$ cat src/rtl/regfile_wr_arbiter.sv
// regfile_wr_arbiter: shares the register file's single write port between
// two req/ack requesters. The winner's address/data are latched, RegWrite is
// held for WR_CYCLES cycles to cover the register file's write delay, then a
// one-cycle ack is returned. Ties are broken round-robin by default.
// Optional build macro: REGARB_FIXED_PRIO_EN (requester 0 always wins ties).
module regfile_wr_arbiter #(
  parameter int ADDR_W    = 1,
  parameter int DATA_W    = 8,
  parameter int WR_CYCLES = 2
) (
  input  logic              clk,
  input  logic              rst_n,
  input  logic              req0,
  input  logic [ADDR_W-1:0] addr0,
  input  logic [DATA_W-1:0] data0,
  output logic              ack0,
  input  logic              req1,
  input  logic [ADDR_W-1:0] addr1,
  input  logic [DATA_W-1:0] data1,
  output logic              ack1,
  output logic              RegWrite,
  output logic [ADDR_W-1:0] WriteAddr,
  output logic [DATA_W-1:0] WriteData,
  output logic              busy
);

  localparam int CNT_W = (WR_CYCLES > 1) ? $clog2(WR_CYCLES) : 1;

  typedef enum logic [1:0] {
    IDLE  = 2'd0,
    WRITE = 2'd1,
    ACK   = 2'd2
  } state_e;

  state_e            state_q, state_d;
  logic [CNT_W-1:0]  cnt_q, cnt_d;
  logic              gnt_q, gnt_d;     // id of the requester being served
  logic              last_q, last_d;   // id of the last completed write
  logic              regwrite_q, regwrite_d;
  logic              ack0_q, ack0_d;
  logic              ack1_q, ack1_d;
  logic              busy_q, busy_d;
  logic [ADDR_W-1:0] waddr_q, waddr_d;
  logic [DATA_W-1:0] wdata_q, wdata_d;
  logic              pick1;

  // State and output registers; reset aborts any write in flight.
  always_ff @(posedge clk or negedge rst_n) begin
    if (!rst_n) begin
      state_q    <= IDLE;
      cnt_q      <= '0;
      gnt_q      <= 1'b0;
      last_q     <= 1'b1;
      regwrite_q <= 1'b0;
      ack0_q     <= 1'b0;
      ack1_q     <= 1'b0;
      busy_q     <= 1'b0;
      waddr_q    <= '0;
      wdata_q    <= '0;
    end else begin
      state_q    <= state_d;
      cnt_q      <= cnt_d;
      gnt_q      <= gnt_d;
      last_q     <= last_d;
      regwrite_q <= regwrite_d;
      ack0_q     <= ack0_d;
      ack1_q     <= ack1_d;
      busy_q     <= busy_d;
      waddr_q    <= waddr_d;
      wdata_q    <= wdata_d;
    end
  end

  // Next-state logic: arbitration in IDLE, hold count in WRITE, ack pulse in ACK.
  always_comb begin
    state_d    = state_q;
    cnt_d      = cnt_q;
    gnt_d      = gnt_q;
    last_d     = last_q;
    regwrite_d = regwrite_q;
    ack0_d     = 1'b0;
    ack1_d     = 1'b0;
    busy_d     = busy_q;
    waddr_d    = waddr_q;
    wdata_d    = wdata_q;
    pick1      = 1'b0;

    case (state_q)
      IDLE: begin
        regwrite_d = 1'b0;
        busy_d     = 1'b0;
        if (req0 || req1) begin
`ifdef REGARB_FIXED_PRIO_EN
          pick1 = !req0;
`else
          pick1 = req1 && (!req0 || !last_q);
`endif
          gnt_d      = pick1;
          waddr_d    = pick1 ? addr1 : addr0;
          wdata_d    = pick1 ? data1 : data0;
          regwrite_d = 1'b1;
          busy_d     = 1'b1;
          cnt_d      = CNT_W'(WR_CYCLES - 1);
          state_d    = WRITE;
        end
      end
      WRITE: begin
        if (cnt_q == '0) begin
          regwrite_d = 1'b0;
          ack0_d     = !gnt_q;
          ack1_d     = gnt_q;
          last_d     = gnt_q;
          state_d    = ACK;
        end else begin
          cnt_d = cnt_q - CNT_W'(1);
        end
      end
      ACK: begin
        busy_d  = 1'b0;
        state_d = IDLE;
      end
      default: begin
        regwrite_d = 1'b0;
        busy_d     = 1'b0;
        state_d    = IDLE;
      end
    endcase
  end

  assign RegWrite  = regwrite_q;
  assign ack0      = ack0_q;
  assign ack1      = ack1_q;
  assign busy      = busy_q;
  assign WriteAddr = waddr_q;
  assign WriteData = wdata_q;

endmodule

$ cat config.mk
export PLATFORM = asap7
export DESIGN_NAME = regfile_wr_arbiter
export DESIGN_NICKNAME = d
export VERILOG_FILES = /design/src/rtl/regfile_wr_arbiter.sv
export SDC_FILE = /design/constraint.sdc
export NUM_CORES = 1
export LEC_CHECK = 0
export ABC_AREA = 0
export BUFFER_PORTS_ARGS = -buffer_cell BUFx2_ASAP7_75t_R
export CAP_MARGIN = 20
export CORE_MARGIN = 1.2
export CORE_UTILIZATION = 42
export CORNER = BC
export CTS_CLUSTER_DIAMETER = 25
export DETAILED_ROUTE_END_ITERATION = 7
export PLACE_DENSITY_LB_ADDON = 0.15
export SLEW_MARGIN = 20
export SYNTH_ARGS = -nofsm -noshare
export SYNTH_HDL_FRONTEND = slang
export SYNTH_SLANG_ARGS = --single-unit
$ cat constraint.sdc
# times in ps, capacitances in fF
create_clock -name clk -period 120 [get_ports clk]
set_input_delay 24 -clock clk [delete_from_list [all_inputs] [get_ports clk]]
set_output_delay 24 -clock clk [all_outputs]
set_load 5 [all_outputs]
; Yosys cells after proc, flatten, opt, wreduce, memory -nomap -nowiden
; Cells that the tools add are included.
[word_totals]
register_bits = 18
in_bits = 22
out_inout_bits = 13
elab_cells = 46
[op_classes]
add_sub_neg = 1
n_eq_ne = 4
mux = 16
bitwise = 2
n_reduce_logical = 13
[ops]
columns = cell, n
row1 = AND reduction 2 bit, 5
row2 = 2-to-1 mux 1 bit, 9
row3 = 2-to-1 mux 8 bit, 1
row4 = 2-to-1 mux 2 bit, 2
row5 = "inequality test 2 bit, second input constant", 2
row6 = case mux 1 bit (2 select lines), 2
row7 = case mux 2 bit (2 select lines), 1
row8 = zero test 1 bit, 3
row9 = case mux 1 bit (3 select lines), 1
row10 = "== test 2 x 1 -> 1 bit, second input constant", 1
row11 = "== test 2 bit, second input constant", 1
row12 = zero test 2 bit, 1
row13 = logical OR 1 bit, 2
row14 = NOT 1 bit, 2
row15 = nonzero test 2 bit, 1
row16 = logical AND 1 bit, 1
row17 = "subtractor 1 bit, second input constant", 1

; Depth between registers and ports, before layout
[depth]
word_depth = 4
ltp_mapped = 5
depth_no_buf = 4

; Worst setup path before layout
; Ideal clock, no wire load.
[synth_path]
path_type = reg-to-reg
from = register state_q[1]
to = register waddr_q (netlist: WriteAddr)
setup_ps = 5.4
arrival_ps = 135.8
t_required_ps = 114.6
path_slack_ps = -21.1
stages_incl_launch_ff = 6
n_path_buf = 1
synth_period_minus_slack_ps = 141.1
cell_sequence = DFFASRHQNx1 -> INVx1 -> OR3x2 -> BUFx6f -> AO21x1 -> OA22x2
[synth_via]
elab_chain_len = 2
[synth_rtl]
columns = item, line_no
row1 = from (decl), 35  ; state_e state_q, state_d;
row2 = from (signal assigned), 61  ; state_q <= state_d;
row3 = zero test 2 bit, 88  ; case (state_q)
row4 = AND reduction 2 bit (no line), --
row5 = to (signal assigned), 69  ; waddr_q <= waddr_d;
row6 = to (decl), 43  ; logic [ADDR_W-1:0] waddr_q, waddr_d;
; Every way passes these cells.
; A chain may end at the register's enable or synchronous reset.

; Final worst setup path
; Same ends and word-level chain as after synthesis.

==> metrics.md <==
| Metric | Value |
|---|---|
| Final slew viol count | `0` |
| RePlAce Congestion | `between 0.4 and 0.5` |
| Mapped Area | `12.4 um^2` |
| Failing checks | `negative setup slack` |
| Max-cap violations | `0` |
| Reg2Reg Capture Point | `WriteAddr` |
| Largest net degree at the start of global routing | `19` |
| 1st-iter DRT viols | `2` |
| Flop2flop setup slack | `-24 ps` |
| Ant. Diodes | `0` |
| Compound-Gate Fraction of Synth Area | `23.9%` |
| M2 usage | `about 11%` |
| Ordered cell list for the critical path | `INVx1 > OR3x2 > BUFx6f > AO21x1 > OA22x2` |
| Max VDD drop | `around 36 mV` |
| Commonest non-fill, non-tap cell in the layout | `BUFx3` |
| Worst hold path class | `in2async` |
| Vias in the first global route | `1033` |
| Cells after Synth | `83` |
| Pre-antenna DRT Iters | `2` |
| Simple-Gate Fraction of Synth Area | `between 10 and 15%` |
| DP HPWL | `211 um` |
| I/O Buffers | `34` |
| Avg Cell Area, Syn | `approximately 0.15 um^2` |
| Worst slew pin tran | `between 50 and 60 ps` |
| Crit path kind | `reg2reg` |
| Chip Width | `between 7 and 8 um` |
| CTS tree | `built` |
| Status | `finished with violations` |
| Number of synthesis warnings | `1` |
| Shortest period the worst path allows | `roughly 140 ps` |
| Comb power frac | `64.1%` |
| GRT Util Overall | `5.73%` |
| PD cells | `around 80000 nW/um^2` |
| Final period util | `120%` |
| Die height | `between 7 and 8 um` |
| Largest family of logic cells by synthesized area | `compound AO/OA/AOI/OAI gates` |
| Final hold violations | `0` |
| Skew final | `approximately 2.2 ps` |
| Switching power total | `between 0.5 and 0.6 mW` |
| Reg2reg path depth | `5` |
| Total Routed Length | `about 280 um` |
| Switching share of power | `a little under two fifths` |
| Most frequent cells in the layout | `29 x BUFx3, 25 x BUFx2, 18 x DFFASRHQNx1, 18 x TIEHIx1, 18 x INVx1` |
| Critical Path RT | `about 150 ps` |
| Vias | `1015` |
| CTS clk-pin slew, worst paths | `21 ps` |
| Seq pwr share | `between 20% and 30%` |
| Top-Level Pins | `35` |
| Final hold slack | `7.78 ps` |
| Dpl cells | `178` |
| Seq/Total Area, Yosys | `a little over half` |
| Root Driver | `BUFx2` |
| Initial core utilization | `a little under half` |
| Setup WS post-layout | `-24.4 ps` |
| Vias per std cell | `approximately 5.2` |
| CP endpoint kind | `flop` |
| Final setup violation count | `29` |
| Max_slew headroom | `81.6%` |
| Clock Power Share | `about 6.5%` |
| Share of cells above drive strength 1 | `a little over half` |
| RSZ-0062 raised after global routing | `yes` |
| CTS Buffer Depth | `2` |
| Number of buffers created by CTS | `3` |
| GR peak layer | `M3` |
| CP max FO | `6` |
| Clk sinks | `18` |
| Post-synthesis xor/xnor area fraction | `0%` |
| Overflow after GRT | `0` |
| Die area | `roughly 61 um^2` |
| Core Box Area | `27.4 um^2` |
| Crit. Startpoint | `state_q[1]` |
| Fmax | `6930 MHz` |
| Adder-Cell Fraction of Synth Area | `0%` |
| Drt drc | `0` |
| H-tree levels | `1` |
| Yosys reg bits | `18` |
| M4 Use GR | `~2.8%` |
| Final Power | `approximately 1.5 mW` |
| Clock latency on the worst-skew pair | `32 ps` |
| Slowest library cell on the worst path | `DFFASRHQNx1` |
| Area grow syn2layout | `54.7%` |
| M3 Use GR | `between 10% and 20%` |
| Post-route antenna net violation count | `0` |
| Nets | `180` |
| Routed length per placed instance | `between 1 and 1.5 um` |
| First-pass GRT wire length | `around 440 um` |
| Critical path's largest stage delay | `~46 ps` |
| Netlist cell types | `18` |
| Worst flop-to-flop path startpoint | `state_q[1]` |
| Number of core rows | `19` |
| CP startpoint kind | `flop` |
| Layout Cells excl Fill | `approximately 190` |
| Int Pwr | `~0.95 mW` |
| CP Data Arrival Time | `between 150 and 200 ps` |
| Pleak | `9.46 nW` |
-- logic make-up (layout without fill, tap and decap cells) --
family / Yosys count / after routing
flip-flops: 18 / 18
AND/OR/NAND/NOR: 17 / 17
other: 1 / 18
buffers and inverters: 21 / 77
AO/OA/AOI/OAI: 26 / 26
-- metal layers --
metal / vias to the layer above / wire, um
M4: 19 / 30
M1: 396 / -
M6: 0 / 0
M2: 534 / 97
M7: - / 0
M3: 66 / 129
M5: 0 / 17
-- sequential cells by signal (all words and copies together) (netlist names) --
| signal | flops |
|---|---|
| cnt_q | 1 |
| RegWrite | 1 |
| gnt_q | 1 |
| ack0 | 1 |
| WriteAddr | 1 |
| last_q | 1 |
| ack1 | 1 |
| WriteData | 8 |
| state_q | 2 |
| busy | 1 |
-- critical path, delay by kind of cell (launching register included) --
kind | cells | cell delay, ps
compound gates | 2 | 35
flops | 1 | 46
buf+inv | 2 | 28
simple gates | 1 | 32
-- worst max-delay path by stage --
stage | depth (start not counted) | endpoint | slack [ps]
2_1_floorplan | 5 | WriteAddr | -21
3_3_place_gp | 5 | WriteAddr | -20
3_5_place_dp | 5 | WriteData[1] | -23
4_1_cts | 5 | WriteAddr | -22
5_1_grt | 5 | WriteAddr | -27
6_report | 5 | WriteAddr | -24
-- cell type report --
type	count	area [um^2]
clock buffer	3	0.219
tie	18	0.787
sequential	18	6.82
inverter	19	0.846
tap	38	1.11
fill	160	8.21
multi-input combinational	43	4.71
timing repair buffer	55	4.72
-- power by group through the flow --
stage,Combinational (mW),Clock (mW),Sequential [mW]
floorplan,0.545,0,0.458
global placement,0.763,0,0.453
detailed placement,0.771,0,0.454
CTS,0.923,0.100,0.447
global route,1.01,0.108,0.452
finish,0.971,0.0989,0.445
-- cell usage after synthesis --
cell / n / area [um^2]
DFFASRHQNx1: 18 / 6.82
INVx1: 18 / 0.787
AND2x2: 10 / 0.875
AO21x1: 10 / 0.875
OA22x2: 9 / 1.31
OAI21x1: 3 / 0.350
AND3x1: 2 / 0.175
NAND2x1: 2 / 0.175
OA21x2: 2 / 0.204
AO32x1: 1 / 0.117
AOI21x1: 1 / 0.117
BUFx3: 1 / 0.0875
BUFx6f: 1 / 0.146
INVx2: 1 / 0.0583
NOR2x1: 1 / 0.0875
OR3x1: 1 / 0.0875
OR3x2: 1 / 0.102
TIEHIx1: 1 / 0.0437
-- metrics by stage --
step	worst slack, ps	setup TNS [ps]	utilization (%)	instance area, um^2
after floorplan	-21.1	-198	-	13.2
after global placement	-19.8	-203	63.2	17.3
after detailed placement	-22.6	-257	63.2	17.3
after CTS	-22.2	-331	68.6	18.8
after global routing	-27.4	-462	70.1	19.2
final	-24.4	-356	70.1	19.2
-- what timing repair did --
action / CTS / global route
hold buffers: 1 / 0
pin swaps: 13 / 2
setup buffers: 9 / 4
setup endpoints to repair: 31 / 29
endpoints found under the hold margin: 17 / 0
gates resized for setup: 17 / 1
Power figures use the tool's default switching activity.
